--- src/rtl/sev_seg_pkg.sv ---
// Shared glyph table and polarity helper
// for the seven-segment scan driver.
package sev_seg_pkg;

    // All segments dark, active-high view.
    localparam logic [6:0] SEG_BLANK = 7'b0000000;

    // Active-high glyphs {A,B,C,D,E,F,G}; index = nibble.
    localparam logic [15:0][6:0] GLYPH = {
        7'b1000111,  // F
        7'b1001111,  // E
        7'b0111101,  // d
        7'b1001110,  // C
        7'b0011111,  // b
        7'b1110111,  // A
        7'b1111011,  // 9
        7'b1111111,  // 8
        7'b1110000,  // 7
        7'b1011111,  // 6
        7'b1011011,  // 5
        7'b0110011,  // 4
        7'b1111001,  // 3
        7'b1101101,  // 2
        7'b0110000,  // 1
        7'b1111110   // 0
    };

    // Map an active-high pattern onto the pin polarity.
    function automatic logic [6:0] seg_pol(
        input logic [6:0] g,
        input logic       low
    );
        return low ? ~g : g;
    endfunction

endpackage

--- src/rtl/sev_seg_decode.sv ---
// Nibble to active-high seven-segment glyph.
// Purely combinational table lookup.
module sev_seg_decode
    import sev_seg_pkg::*;
(
    input  logic [3:0] nib,
    output logic [6:0] glyph
);

    assign glyph = GLYPH[nib];

endmodule

--- src/rtl/sev_seg_scan_driver.sv ---
// Multiplexed common-anode display driver with blanking,
// leading-zero suppression and frame-synchronous updates.
module sev_seg_scan_driver
    import sev_seg_pkg::*;
#(
    parameter int DIGITS         = 4,
    parameter int SCAN_DIV       = 1000,
    parameter int BLANK          = 2,
    parameter int SEG_ACTIVE_LOW = 1,
    parameter int AN_ACTIVE_LOW  = 1
) (
    input  logic                  clk,
    input  logic                  rst,
    input  logic [4*DIGITS-1:0]   value,
    input  logic [DIGITS-1:0]     dp_in,
    input  logic                  load,
    input  logic                  blank_lz,
    output logic [6:0]            seg,
    output logic                  dp,
    output logic [DIGITS-1:0]     an,
    output logic                  frame_done
);

    localparam int CW = (SCAN_DIV > 1) ? $clog2(SCAN_DIV) : 1;
    localparam int IW = (DIGITS > 1) ? $clog2(DIGITS) : 1;
    localparam logic SL = (SEG_ACTIVE_LOW != 0);
    localparam logic AL = (AN_ACTIVE_LOW != 0);
    localparam logic [DIGITS-1:0] AN_OFF =
        AL ? {DIGITS{1'b1}} : {DIGITS{1'b0}};

    logic [CW-1:0]         cnt;
    logic [IW-1:0]         idx;
    logic [4*DIGITS-1:0]   disp_val;
    logic [DIGITS-1:0]     disp_dp;
    logic [4*DIGITS-1:0]   pend_val;
    logic [DIGITS-1:0]     pend_dp;
    logic                  pend_valid;

    logic                  slot_end;
    logic                  boundary;
    logic                  in_blank;
    logic [DIGITS-1:0]     lz;
    logic                  zrun;
    logic [3:0]            nib;
    logic                  cur_dp;
    logic                  cur_lz;
    logic [DIGITS-1:0]     an_hot;
    logic [6:0]            glyph;
    logic [6:0]            lit;

    assign slot_end = (cnt == CW'(SCAN_DIV - 1));
    assign boundary = slot_end && (idx == IW'(DIGITS - 1));
    assign in_blank = (cnt < CW'(BLANK));

    // Slot timer and digit index; idx wrap marks the frame.
    always_ff @(posedge clk or posedge rst) begin
        if (rst) begin
            cnt <= '0;
            idx <= '0;
        end else if (slot_end) begin
            cnt <= '0;
            if (idx == IW'(DIGITS - 1))
                idx <= '0;
            else
                idx <= idx + 1'b1;
        end else begin
            cnt <= cnt + 1'b1;
        end
    end

    // Pending/display double buffer, swapped only at frame edge.
    always_ff @(posedge clk or posedge rst) begin
        if (rst) begin
            disp_val   <= '0;
            disp_dp    <= '0;
            pend_val   <= '0;
            pend_dp    <= '0;
            pend_valid <= 1'b0;
        end else if (boundary) begin
            pend_valid <= 1'b0;
            if (load) begin
                disp_val <= value;
                disp_dp  <= dp_in;
            end else if (pend_valid) begin
                disp_val <= pend_val;
                disp_dp  <= pend_dp;
            end
        end else if (load) begin
            pend_val   <= value;
            pend_dp    <= dp_in;
            pend_valid <= 1'b1;
        end
    end

    // Digit k is a leading zero if it and all above are zero.
    always_comb begin
        lz   = '0;
        zrun = 1'b1;
        for (int k = DIGITS - 1; k >= 1; k--) begin
            zrun  = zrun & (disp_val[4*k +: 4] == 4'h0);
            lz[k] = zrun;
        end
    end

    // Select the nibble, dp and anode of the current slot.
    always_comb begin
        nib    = 4'h0;
        cur_dp = 1'b0;
        cur_lz = 1'b0;
        an_hot = '0;
        for (int k = 0; k < DIGITS; k++) begin
            if (idx == IW'(k)) begin
                nib       = disp_val[4*k +: 4];
                cur_dp    = disp_dp[k];
                cur_lz    = lz[k];
                an_hot[k] = 1'b1;
            end
        end
    end

    sev_seg_decode u_dec (
        .nib   (nib),
        .glyph (glyph)
    );

    assign lit = (blank_lz && cur_lz) ? SEG_BLANK : glyph;

    // Pin register: polarity applied here, blanking gap first.
    always_ff @(posedge clk or posedge rst) begin
        if (rst) begin
            seg        <= seg_pol(SEG_BLANK, SL);
            dp         <= SL;
            an         <= AN_OFF;
            frame_done <= 1'b0;
        end else begin
            frame_done <= boundary;
            if (in_blank) begin
                seg <= seg_pol(SEG_BLANK, SL);
                dp  <= SL;
                an  <= AN_OFF;
            end else begin
                seg <= seg_pol(lit, SL);
                dp  <= cur_dp ^ SL;
                an  <= AL ? ~an_hot : an_hot;
            end
        end
    end

endmodule

--- config.mk ---
export PLATFORM = ihp-sg13g2
export DESIGN_NAME = sev_seg_scan_driver
export DESIGN_NICKNAME = d
export VERILOG_FILES = /design/src/rtl/sev_seg_pkg.sv /design/src/rtl/sev_seg_decode.sv /design/src/rtl/sev_seg_scan_driver.sv
export SDC_FILE = /design/constraint.sdc
export NUM_CORES = 1
export LEC_CHECK = 0
export BUFFER_PORTS_ARGS = -buffer_cell sg13g2_buf_2
export CAP_MARGIN = 20
export CORE_ASPECT_RATIO = 0.8
export CORE_MARGIN = 17
export CORE_UTILIZATION = 40
export DETAILED_ROUTE_END_ITERATION = 16
export PLACE_DENSITY = 0.6
export SLEW_MARGIN = 20
export SYNTH_ARGS = -nofsm -noshare
export SYNTH_HDL_FRONTEND = slang
export SYNTH_SLANG_ARGS = --single-unit
--- constraint.sdc ---
create_clock -name clk -period 1.6 [get_ports clk]
set_input_delay 0.08 -clock clk [delete_from_list [all_inputs] [get_ports clk]]
set_output_delay 0.08 -clock clk [all_outputs]
set_load 0.02 [all_outputs]
# == Word-level counts from Yosys, hierarchy flattened ==
# Memories as Yosys holds them, arrays and structs flattened.
# Cells that the tools add are included.
# word_totals
wordCells,64
rom_bits,112
input_bits,24
ff_bits,66
memories,1
# mem_list
name,words,word_bits,rd,rd_ports_with_merged_regs,write_ports,line,text
(name not given),16,7,1,0,0,sev_seg_decode.sv:10,assign glyph = GLYPH[nib];
# classes
muxes,28
n_eq_ne,4
magnitude_cmp,2
bitwise,6
n_reduce_logical,10
add_sub_neg,2
# op_table
cell,n
$mux 16,2
$mux 4,7
$mux 7,3
$mux 1,14
$logic_not 4->1,3
$add 10x1->10 const B,1
$eq 10x10->1 const B,1
$lt 10x2->1 const B,1
$mux 10,1
$not 7->7,1
$lt 4x5->1 const B,1
$eq 2x2->1 const B,2
$not 4->4,1
$reduce_and 2->1,2
$reduce_bool 2->1,2
$add 2x1->2 const B,1
$and 1x1->1,2
$eq 2x1->1 const B,1
$logic_and 1x1->1,2
$logic_not 2->1,1
$mux 2,1
$not 1->1,2

# == Longest topological paths before layout ==
# Gate-level depths: netlist of run 1.
# depth
depth_word,10
mapped_depth,6
mapped_depth_nobuf,5

# == Cells and area by module ==
# Synthesis of run 1 repeated with hierarchy kept, for this count alone.
# unflattened
cells_unflattened,269
hier_area_um2,5883.9
# modules_own_cells
module,area_each_um2,cells_per_inst,seq_area_each_um2,n_inst
sev_seg_scan_driver,5479.5,237,3233.3,1
sev_seg_decode,404.4,32,0.0,1

# == Worst setup path before layout of run 1 ==
# OpenSTA, ideal clock, no wires.
# synth_timing
kind,register to register
from,register cnt[3]
to,register disp_dp[0]
path_stages_with_launch,7
arrival_time_ns,1.134
slack_ns,0.344
cell_sequence,dfrbpq_1 or2_2 nor4_2 nand2b_2 nor2_2 buf_8 mux2_1
# synth_via
elab_chain_cells,3
# synth_rtl
item,line,text
from (decl),sev_seg_scan_driver.sv:31,logic [CW-1:0] cnt;
from (signal assigned),sev_seg_scan_driver.sv:67,cnt <= cnt + 1'b1;
$eq 10x10->1,sev_seg_scan_driver.sv:51,assign slot_end = (cnt == CW'(SCAN_DIV - 1));
$logic_and 1x1->1,sev_seg_scan_driver.sv:52,assign boundary = slot_end && (idx == IW'(DIGITS - 1));
$reduce_and 2->1 (no line),-,
to (signal assigned),sev_seg_scan_driver.sv:83,disp_dp <= dp_in;
to (signal assigned),sev_seg_scan_driver.sv:86,disp_dp <= pend_dp;
to (decl),sev_seg_scan_driver.sv:34,logic [DIGITS-1:0] disp_dp;
# Every way passes these cells.
# A chain may end at the register's enable or synchronous reset.

# == Final worst setup path of run 1 ==
# layout_timing
from,register cnt[6]
to,register pend_val[5]
# layout_via
elab_chain_cells,4
# layout_rtl
item,line,text
$eq 10x10->1,sev_seg_scan_driver.sv:51,
$logic_and 1x1->1,sev_seg_scan_driver.sv:52,
$not 1->1 (no line),-,
$reduce_and 2->1 (no line),-,
to (signal assigned),sev_seg_scan_driver.sv:89,pend_val <= value;
to (decl),sev_seg_scan_driver.sv:35,logic [4*DIGITS-1:0] pend_val;
# Every way passes these cells.

==> summary.md, run 1 <==
| Metric | Value |
|---|---|
| Status | finished, violations left |
| Failing checks | fanout limit |
| Clk sinks | between 60 and 70 |
| Switching share of power | 15.4% |
| Post-synth top area share | 57.2% |
| DR vias | just over 2000 |
| Horiz. Die Dim | ~170 um |
| Most common cell after layout, fill and taps aside | dfrbpq_1 |
| Vias in the first global route | between 2000 and 2500 |
| Total die area | 0.0234 mm2 |
| Worst path max stage delay | ~0.23 ns |
| Fmax | approximately 740 MHz |
| Tot Pwr | approximately 3800 uW |
| Initial core utilization | 41.8% |
| Crit path max-delay cell type | dfrbpq_1 |
| Crit path launch type | register |
| Number of max-cap violations | 0 |
| Die H | between 100 and 150 um |
| Iteration-0 DRC Markers | 67 |
| Leading area contributor after synthesis | dfrbpq_1 |
| Core area | 0.0135 mm2 |
| Clock-pin slew on the worst setup and hold paths | about 0.03 ns |
| Initial antenna violation count | 0 |
| CP Class | register to register |
| Sequential area share after synthesis | between 50% and 60% |
| Pwr dens | 549 mW/mm2 |
| Clock share of power | 32.9% |
| I/O pin count | 37 |
| Hold Vio Cnt, Final | 0 |
| Area Overhead vs Synth | 21.7% |
| Slew Viols, Final | 0 |
| Leak | 0.462 uW |
| Max-fanout violation count | 1 |
| Int Pwr | around 3200 uW |
| Cells after synthesis | between 200 and 250 |
| Post-CTS setup buffers | 0 |
| Worst VDD drop | roughly 4.7 mV |
| Drt pass-1 iters | 4 |
| Setup tns final | 0 ns |
| Num CTS Buffers | 17 |
| Root Buffer | buf_4 |
| Switching Power | just under 600 uW |
| Clock Skew | between 0.003 and 0.004 ns |
| Simple-Gate Fraction of Synth Area | 9.98% |
| Synth Register Bits | 66 |
| Unique masters post-synth | 30 |
| First-pass GRT wire length | between 10000 and 15000 um |
| CTS tree | built |
| PortBufs | 36 |
| XOR/XNOR Fraction of Synth Area | 2.82% |
| Syn_nets | about 270 |
| Well Taps | 0 |
| Nets@finish | roughly 360 |
| Post-route ant nets | 0 |
| Filler cells | about 740 |
| Worst slew pin tran | around 0.23 ns |
| Post-synthesis compound-gate area fraction | 2.47% |
| Share of layout cells above drive strength 1 | 18.6% |
| RSZ-0062 raised after global routing | false |
| Wirelength per Cell | 24.7 um |
| Main synth FF type | dfrbpq_1 |
| Total GRT Usage | under 10% |
| CTS Buffer Depth | 2 |
| Later-pin clock latency in the skew report | around 0.33 ns |
| Synthesized area | roughly 0.0057 mm2 |
| ANT cells | 0 |
| Comb power frac | under 10% |
| Final GP Congestion | roughly 0.46 |
| Most frequent cells in the layout | dfrbpq_1 (66), mux2_1 (60), buf_2 (38) |
| H-tree depth | 4 |
| DRC viols | 0 |
| Largest family of logic cells by synthesized area | multiplexers |
| WL final | ~8600 um |
| Syn avg cell area | approximately 23 um2 |
| Critical path, cell by cell | nand3_1, nor4_2, nand2b_2, nand2_2, buf_1, mux2_1 |
| Non-Filler Instances | 350 |
| CP Max Fanout | 7 |
| Row Count | 27 |
| Final min period | between 1 and 1.5 ns |
| Max_slew headroom | between 90% and 100% |
| Final period utilization | 84.1% |
| Placed Cells | around 300 |
| Synth warnings | 1 |
| Routed vias/inst | 5.90 |
| Remaining global-route overflow | 0 |
| Setup-failing EPs final | 0 |
| Worst setup EP type | register |
| Largest net degree at the start of global routing | 17 |
| Data required, critical path | between 1.5 and 2 ns |
| Min-delay worst type | primary input to async pin |
| Dominant cells by area after synthesis | dfrbpq_1 (57%), mux2_1 (19%), mux4_1 (4.0%), inv_1 (1.9%), xnor2_1 (1.8%) |
| DPL Wire Length | 6380 um |
| Mux contribution to synthesized area | a little under a quarter |
| Register share of total power | 60.9% |
| Worst EP arrival | 1.56 ns |
## cell type report
type | instances | area, um2 | area share, %
Inverter | 20 | 109 | 1.58
Timing Repair Buffer | 86 | 891 | 12.9
Sequential cell | 66 | 3230 | 47.0
Clock inverter | 14 | 76.2 | 1.11
Multi-Input combinational cell | 147 | 2180 | 31.7
Clock buffer | 17 | 392 | 5.69
## per-layer routing
metal / routed length [um] / GRT usage [%] / vias up
Metal1: - / - / 1109
Metal2: 4510 / 12.9 / 944
Metal3: 4050 / 9.13 / 11
Metal4: 76 / 0 / 0
Metal5: 0 / 0 / -
## worst max-delay path: cells and delay by family, from the launching register on
kind,cells,cell delay (ns)
muxes,1,0.21
DFF,1,0.23
buffers and inverters,1,0.21
and+or+nand+nor,4,0.59
## power groups by stage
| stage | Clock, uW | Combinational (uW) | Sequential (uW) |
|---|---|---|---|
| after floorplan | 0 | 143 | 2320 |
| after global placement | 0 | 204 | 2320 |
| after detailed placement | 0 | 205 | 2320 |
| after CTS | 1270 | 237 | 2300 |
| after global routing | 1350 | 256 | 2310 |
| final | 1240 | 233 | 2300 |
## synthesized netlist by cell type, types with 5 or more instances
master and n:
a221oi_1 5, dfrbpq_1 66, inv_1 20, mux2_1 60
mux4_1 6, nand2_1 9, nor2_1 13, nor2b_1 5
nor3_1 7, xnor2_1 7
## stage by stage
stage / setup slack (ns) / util [%] / area, um2 / hold slack [ns]
4_1_cts: 0.256 / 50.9 / 6880 / 0.0713
2_1_floorplan: 0.158 / - / 5660 / 0.211
3_5_place_dp: 0.265 / 45.0 / 6090 / 0.284
5_1_grt: 0.136 / 50.9 / 6880 / 0.0821
6_report: 0.254 / 50.9 / 6880 / 0.0741
3_3_place_gp: 0.283 / 45.0 / 6090 / 0.279
## path summary, 6_finish.rpt
check                        from     endpoint  slack [ns]  cells past startpoint
hold reg to reg            cnt[0]       cnt[0]        0.30                      1
hold / removal                rst       seg[5]        0.07                      3
setup / recovery           cnt[6]  pend_val[5]        0.25                      6
min in group clk             load  disp_val[3]        0.15                      3
max in group asynchronous     rst  pend_val[6]        1.16                      4
setup reg to reg           cnt[6]  pend_val[5]        0.25                      6
## flip-flops by register name, indices dropped and copies added, names as in the netlist
| name | count |
|---|---|
| an | 4 |
| cnt | 10 |
| disp_dp | 4 |
| disp_val | 16 |
| dp | 1 |
| frame_done | 1 |
| idx | 2 |
| pend_dp | 4 |
| pend_val | 16 |
| pend_valid | 1 |
| seg | 7 |
## cell families (layout without fill, tap and decap cells)
| logic type | count (synthesis) | in the layout |
|---|---|---|
| DFF | 66 | 66 |
| muxes | 66 | 66 |
| xor gates and xnor gates | 11 | 11 |
| and+or+nand+nor | 58 | 58 |
| AOI/OAI and AO/OA | 12 | 12 |
| buffers and inverters | 29 | 137 |
## timing repair
item / CTS / global route
gates resized for setup: 0 / 0
hold buffers: 20 / 0
hold endpoints to repair: 20 / 0
endpoints found under the setup margin: 0 / 0
No activity file was read; power rests on OpenSTA's default activity.
==> run 2: changes to the inputs <==
==> constraint.sdc (replaced) <==
create_clock -name clk -period 1.4 [get_ports clk]
set_input_delay 0.07 -clock clk [delete_from_list [all_inputs] [get_ports clk]]
set_output_delay 0.07 -clock clk [all_outputs]
set_load 0.02 [all_outputs]
==> run 2 against run 1 <==
Compared with the run above:
- the flow still finishes with violations (fanout limit)
- critical path depth is the same
- via count grew 0.97%
- fmax up 3.7%
- largest power group unchanged
==> summary.md, run 2 (synthesis results as in run 1) <==
| Metric | Value |
|---|---|
| Status | finished, violations left |
| CP Class | register to register |
| Number of max-cap violations | 0 (unchanged) |
| DPL Wire Length | 6470 um (+1.5%) |
| Tot Pwr | 4330 uW (+15%) |
| DR vias | 2084 (+0.97%) |
| Layout Utilization | 51.3% (+0.40 points) |
| Pre-CTS setup slack | 0.0757 ns (-0.189 ns) |
| Clock-pin slew on the worst setup and hold paths | 0.03 ns (about the same) |
| First-pass GRT wire length | 14300 um (+1.2%) |
| Max_slew headroom | 90.4% (-0.53 points) |
| Worst VDD drop | 6.09 mV (+30%) |
| Worst reg2reg startpoint | cnt[7] |
| Top flop regs | disp_val x16, pend_val x16, cnt x10 |
| Final hold slack | 0.0894 ns (+0.0153 ns) |
| Slew Viols, Final | 0 (unchanged) |
| Reg2reg path depth | 6 (unchanged) |
| Worst setup path startpoint | cnt[7] |
| CP endpoint | disp_val[8] |
| Pwr dens | 624 mW/mm2 (+14%) |
| DRC viols | 0 (unchanged) |
| Well Taps | 0 (unchanged) |
| Worst slew pin tran | 0.241 ns (+0.0133 ns) |
| Initial core utilization | 41.8% (unchanged) |
| Clock Skew | 0.00303 ns (-0.000220 ns) |
| Initial antenna violation count | 0 (unchanged) |
| CTS Buffer Depth | 2 (unchanged) |
| Non-Filler Instances | 354 (+1.1%) |
| Share of layout cells above drive strength 1 | 20.1% (+1.5 points) |
| ANT cells | 0 (unchanged) |
| Max-fanout violation count | 1 (unchanged) |
| Most common cell after layout, fill and taps aside | dfrbpq_1 |
| Wirelength per Cell | 24.4 um (-1.1%) |
| Hold Vio Cnt, Final | 0 (unchanged) |
| Critical R2R Capture | disp_val[8] |
| Final period utilization | 92.7% (+8.6 points) |
| Leak | 0.455 uW (-1.7%) |
| Worst EP arrival | 1.51 ns (-0.05 ns) |
| Routed vias/inst | 5.89 (-0.17%) |
| Area Overhead vs Synth | 22.6% |
| Remaining global-route overflow | 0 (unchanged) |
| H-tree depth | 4 (unchanged) |
| Die H | 140 um (unchanged) |
| Root Buffer | buf_4 |
| I/O pin count | 37 (unchanged) |
| Worst setup EP type | register |
| Fmax | 770 MHz (+3.7%) |
| Core area | 0.0135 mm2 (unchanged) |
| Placed Cells | 297 (-0.67%) |
| Data required, critical path | 1.61 ns (-0.20 ns) |
| Setup-failing EPs final | 0 (unchanged) |
| Total die area | 0.0234 mm2 (unchanged) |
| Final GP Congestion | 0.477 (+2.9%) |
| CP Max Fanout | 8 (+1) |
| Row Count | 27 (unchanged) |
| Min-delay worst type | primary input to async pin |
| CTS tree | built |
| PortBufs | 36 (unchanged) |
| Vias in the first global route | 2370 (+3.6%) |
| Num CTS Buffers | 17 (unchanged) |
| Setup ws final | 0.102 ns (-0.152 ns) |
| Total GRT Usage | 5.39% (about the same) |
| Failing checks | fanout limit |
| Iteration-0 DRC Markers | 110 (+64%) |
| Drt pass-1 iters | 4 (unchanged) |
| WL final | 8640 um (unchanged) |
| Horiz. Die Dim | 167 um (unchanged) |
| Nets@finish | 366 (+1.1%) |
| Crit path launch type | register |
| Post-route ant nets | 0 (unchanged) |
| Clk sinks | 66 (unchanged) |
| Most frequent cells in the layout | dfrbpq_1 (66), mux2_1 (60), buf_2 (42) |
| Final min period | 1.30 ns (-0.0481 ns) |
| Largest net degree at the start of global routing | 17 (unchanged) |
| Worst R2R Setup Slack | 0.10 ns (-0.15 ns) |
| Later-pin clock latency in the skew report | 0.33 ns (about the same) |
## run 2: cell count changes in the layout (fill, tap and decap cells not counted)
cell / before / now
buf_2: 38 / 42
buf_1: 27 / 26
buf_8: 17 / 18
inv_1: 34 / 33
inv_2: 0 / 1
## run 2: how the worst min path moves through the flow
stage,from,endpoint
6_report,rst,cnt[8]
2_1_floorplan,dp_in[0],pend_dp[0]
4_1_cts,rst,an[1]
3_5_place_dp,value[14],pend_val[14]
3_3_place_gp,value[10],pend_val[10]
5_1_grt,rst,dp
## run 2: report_power, final
group | internal [uW] | switching (uW) | total (uW)
registers | 2600 | 28.1 | 2630
logic | 164 | 105 | 269
clock network | 889 | 543 | 1430
total | 3650 | 676 | 4330
## run 2: through the flow
step / cell area, um2 / setup TNS (ns)
finish: 6940 / 0
floorplan: 5660 / 0
global route: 6940 / -0.00103
global placement: 6100 / 0
CTS: 6890 / 0
detailed placement: 6100 / 0
## run 2: what timing repair did
action                                 in CTS  in global routing
endpoints found under the hold margin      20                  0
resized for setup                           0                  1
hold buffers                               20                  0
setup buffers                               0                  6
setup endpoints to repair                   0                 14
## run 2: critical path, stage by stage (launching register included)
cell	delay (ns)
dfrbpq_1	0.23
nand3_1	0.15
nor4_2	0.22
nand2b_2	0.10
nor2_2	0.12
buf_2	0.18
mux2_1	0.18
## run 2: final cells by class
class / count / area (um2)
clock buffer: 17 / 392
clock inverter: 14 / 76.2
fill: 758 / 6580
inverter: 20 / 111
multi-input combinational: 147 / 2180
sequential: 66 / 3230
timing repair buffer: 90 / 943
## run 2: routing by layer
layer	vias up	wire length (um)	GRT usage, %
Metal1	1119	-	-
Metal4	0	52	0
Metal2	949	4390	12.3
Metal3	16	4190	9.55
Metal5	-	0	0
==> run 3: changes to the inputs <==
--- a/config.mk
+++ b/config.mk
@@ -5,13 +5,14 @@
 export SDC_FILE = /design/constraint.sdc
 export NUM_CORES = 1
 export LEC_CHECK = 0
+export ABC_AREA = 1
 export BUFFER_PORTS_ARGS = -buffer_cell sg13g2_buf_2
 export CAP_MARGIN = 20
 export CORE_ASPECT_RATIO = 0.8
 export CORE_MARGIN = 17
 export CORE_UTILIZATION = 40
 export DETAILED_ROUTE_END_ITERATION = 16
-export PLACE_DENSITY = 0.6
+export PLACE_DENSITY = 0.59
 export SLEW_MARGIN = 20
 export SYNTH_ARGS = -nofsm -noshare
 export SYNTH_HDL_FRONTEND = slang
==> run 3 against run 2 <==
Compared with the run above:
- the flow still finishes with violations (fanout limit)
- clock-buffer cell count stayed put
- cell area is 3.5% higher
- global-route usage increased by 0.92 points
- flip-flop and latch count is the same
- sequential share of layout area fell by 1.6 points
- core utilization down 1.2 points
- synthesized area up 4.4%
- cell count is 43% higher
- wire length increased by 19%
- setup slack gained 0.054 ns
- first-iteration DRC count up 27%
- sequential power shrank 2%
- critical path type unchanged
- largest power group unchanged
==> summary.md, run 3 <==
| Metric | Value |
|---|---|
| Data required, critical path | 1.62 ns (about the same) |
| Area Overhead vs Synth | 21.5% |
| Largest net degree at the start of global routing | 17 (unchanged) |
| GR Layer Usage Metal4 | 0% (unchanged) |
| Main synth FF type | dfrbpq_1 |
| DRC viols | 0 (unchanged) |
| Setup-failing EPs final | 0 (unchanged) |
| Later-pin clock latency in the skew report | 0.34 ns (about the same) |
| DPL Wire Length | 7670 um (+18%) |
| Setup tns final | 0 ns (unchanged) |
| Worst slew pin tran | 0.249 ns (+0.00815 ns) |
| Synth warnings | 1 (unchanged) |
| Clock Skew | 0.00875 ns (+0.00572 ns) |
| CTS Buffer Depth | 2 (unchanged) |
| Busiest layer in global routing | Metal2 |
| Crit path launch type | register |
| Remaining global-route overflow | 0 (unchanged) |
| Routed vias/inst | 5.48 (-6.9%) |
| Syn avg cell area | 14.8 um2 (-37%) |
| Commonest cells post-synth | nand2_1 (102), dfrbpq_1 (66), o21ai_1 (64) |
| Max-fanout violation count | 1 (unchanged) |
| Iteration-0 DRC Markers | 140 (+27%) |
| Root Buffer | buf_4 |
| Worst R2R Setup Slack | 0.16 ns (+0.05 ns) |
| Min-delay worst type | primary input to register |
| RSZ-0062 raised after global routing | false |
| Leak | 0.483 uW (+6.2%) |
| Reg2reg path depth | 9 (+3) |
| Unique masters post-synth | 27 (-10%) |
| Core area | 0.0143 mm2 (+6.0%) |
| Worst VDD drop | 26.9 mV (+340%) |
| First-pass GRT wire length | 17200 um (+20%) |
| PortBufs | 36 (unchanged) |
| Largest family of logic cells by synthesized area | simple AND/OR/NAND/NOR gates |
| Worst reg2reg startpoint | idx[1] |
| Number of max-cap violations | 0 (unchanged) |
| Status | finished, violations left |
| Most frequent cells in the layout | nand2_1 (101), inv_1 (67), dfrbpq_1 (66) |
| Total die area | 0.0242 mm2 (+3.4%) |
| CTS tree | built |
| Wirelength per Cell | 20.2 um (-17%) |
| Synthesized area | 0.00590 mm2 (+4.4%) |
| Clk sinks | 66 (unchanged) |
| Num CTS Buffers | 17 (unchanged) |
| Critical path, cell by cell | buf_1, nand2_2, nor2b_1, nor2_1, nand2_1, nand2_1, nand2_1, nand3_1, and2_1 |
| CP Max Fanout | 8 (unchanged) |
| Crit-path most repeated cell | nand2_1 |
| Initial antenna violation count | 0 (unchanged) |
| Dominant cells by area after synthesis | dfrbpq_1 (55%), nand2_1 (13%), o21ai_1 (9.8%), inv_1 (5.0%), nor2_1 (3.3%) |
| GR Util Metal3 | 11.1% (+1.6 points) |
| Final GP Congestion | 0.475 (-0.38%) |
| Failing checks | fanout limit |
| H-tree depth | 4 (unchanged) |
| Cells after synthesis | 398 (+64%) |
| Horiz. Die Dim | 170 um (+1.7%) |
| Leading area contributor after synthesis | dfrbpq_1 |
| Pwr dens | 587 mW/mm2 (-6.0%) |
| Final period utilization | 88.9% (-3.9 points) |
| Hold Path Depth | 3 |
| Die H | 143 um (+1.6%) |
| GR Metal2 Demand/Resource | 14.5% (+2.1 points) |
| Vias in the first global route | 2992 (+26%) |
| Fmax | 804 MHz (+4.4%) |
| Row Count | 28 (+3.7%) |
| Sequential area share after synthesis | 54.8% (-2.4 points) |
| CP Class | register to register |
| WL final | 10200 um (+19%) |
| Top flop regs | disp_val x16, pend_val x16, cnt x10 |
| Count leader, synth | nand2_1 |
| I/O pin count | 37 (unchanged) |
| Post-synthesis compound-gate area fraction | 11.8% (+9.3 points) |
| DR vias | 2779 (+33%) |
| Drt pass-1 iters | 4 (unchanged) |
| Worst path max stage delay | 0.21 ns (-0.02 ns) |
| Share of layout cells above drive strength 1 | 14.2% (-5.9 points) |
| ANT cells | 0 (unchanged) |
| Post-synth top area share | 54.8% (-2.4 points) |
| Well Taps | 0 (unchanged) |
| Clock-pin slew on the worst setup and hold paths | 0.04 ns (about the same) |
| Synth Register Bits | 66 (unchanged) |
| Initial core utilization | 41.2% (-0.62 points) |
| Min-Delay Endpoint | pend_valid |
| Total GRT Usage | 6.31% (+0.92 points) |
| Worst setup EP type | register |
| Crit path max-delay cell type | dfrbpq_1 |
| Final min period | 1.24 ns (-0.0542 ns) |
| XOR/XNOR Fraction of Synth Area | 0.983% (-1.8 points) |
| Post-route ant nets | 0 (unchanged) |
| Slew Viols, Final | 0 (unchanged) |
| Tot Pwr | 4210 uW (-2.8%) |
| Max_slew headroom | 90.1% (-0.32 points) |
| Worst EP arrival | 1.47 ns (-0.04 ns) |
| Simple-Gate Fraction of Synth Area | 24.5% (+15 points) |
| Syn_nets | 422 (+59%) |
| Critical R2R Capture | seg[0] |
| Hold Vio Cnt, Final | 0 (unchanged) |
| HP Start | load |
| Mux contribution to synthesized area | 0% (-23 points) |
| Most common cell after layout, fill and taps aside | nand2_1 |
| Nets@finish | 519 (+42%) |
==> run 3: cell types whose count changed after synthesis, moves of 5 or more <==
cell	previous run	this run
a21oi_1	2	11
inv_1	20	54
mux2_1	60	0
mux4_1	6	0
nand2_1	9	102
nand3_1	4	21
nor2_1	13	27
nor2b_1	5	10
o21ai_1	4	64
==> run 3: critical path, delay by kind of cell (launching register included) <==
family | cells | cell delay, ns
flops | 1 | 0.21
buf+inv | 1 | 0.18
simple gates | 8 | 0.75
==> run 3: how the worst max path moves through the flow <==
| stage | startpoint | to | slack [ns] | depth (start not counted) |
|---|---|---|---|---|
| after floorplan | cnt[7] | disp_dp[0] | 0.30 | 7 |
| final | idx[1] | seg[0] | 0.16 | 9 |
| after global placement | idx[0] | seg[0] | 0.14 | 8 |
| after detailed placement | idx[0] | seg[0] | 0.12 | 8 |
| after global routing | idx[0] | pend_val[12] | 0.009 | 7 |
| after CTS | idx[0] | seg[0] | 0.09 | 8 |
==> run 3: area by class of cell <==
class	count	area [um2]
Timing Repair Buffer	93	942
Clock buffer	17	392
Clock inverter	14	76.2
Multi-Input combinational cell	260	2210
Inverter	57	325
Fill cell	859	7150
Sequential cell	66	3230
==> run 3: through the flow <==
step | instance area, um2 | hold slack, ns | setup slack, ns | util, % | cells
2_1_floorplan | 5910 | 0.192 | 0.301 | - | 398
3_3_place_gp | 6360 | 0.262 | 0.145 | 44.4 | 455
3_5_place_dp | 6360 | 0.266 | 0.115 | 44.4 | 455
4_1_cts | 7170 | 0.0497 | 0.0858 | 50.0 | 507
5_1_grt | 7180 | 0.0466 | 0.00894 | 50.1 | 507
6_report | 7180 | 0.0540 | 0.156 | 50.1 | 507
==> run 3: layer usage <==
layer	vias to the layer above	wire [um]
Metal5	-	0
Metal4	0	58
Metal3	10	4990
Metal2	1254	5190
Metal1	1515	-
==> run 3: logic make-up after synthesis <==
kind of cell | Yosys count
AOI/OAI and AO/OA | 76
and+or+nand+nor | 180
DFF | 66
buffers and inverters | 72
xor gates and xnor gates | 4
==> run 3: power by group <==
group / internal (uW) / switching, uW
sequential: 2550 / 16.2
combinational: 84.9 / 94.9
clock: 891 / 573
total: 3530 / 684
==> run 3: repair_timing <==
action	in CTS	in global routing
setup buffers	0	0
hold buffers	21	0
resized for setup	0	2
hold endpoints to repair	22	0
setup endpoints to repair	0	5
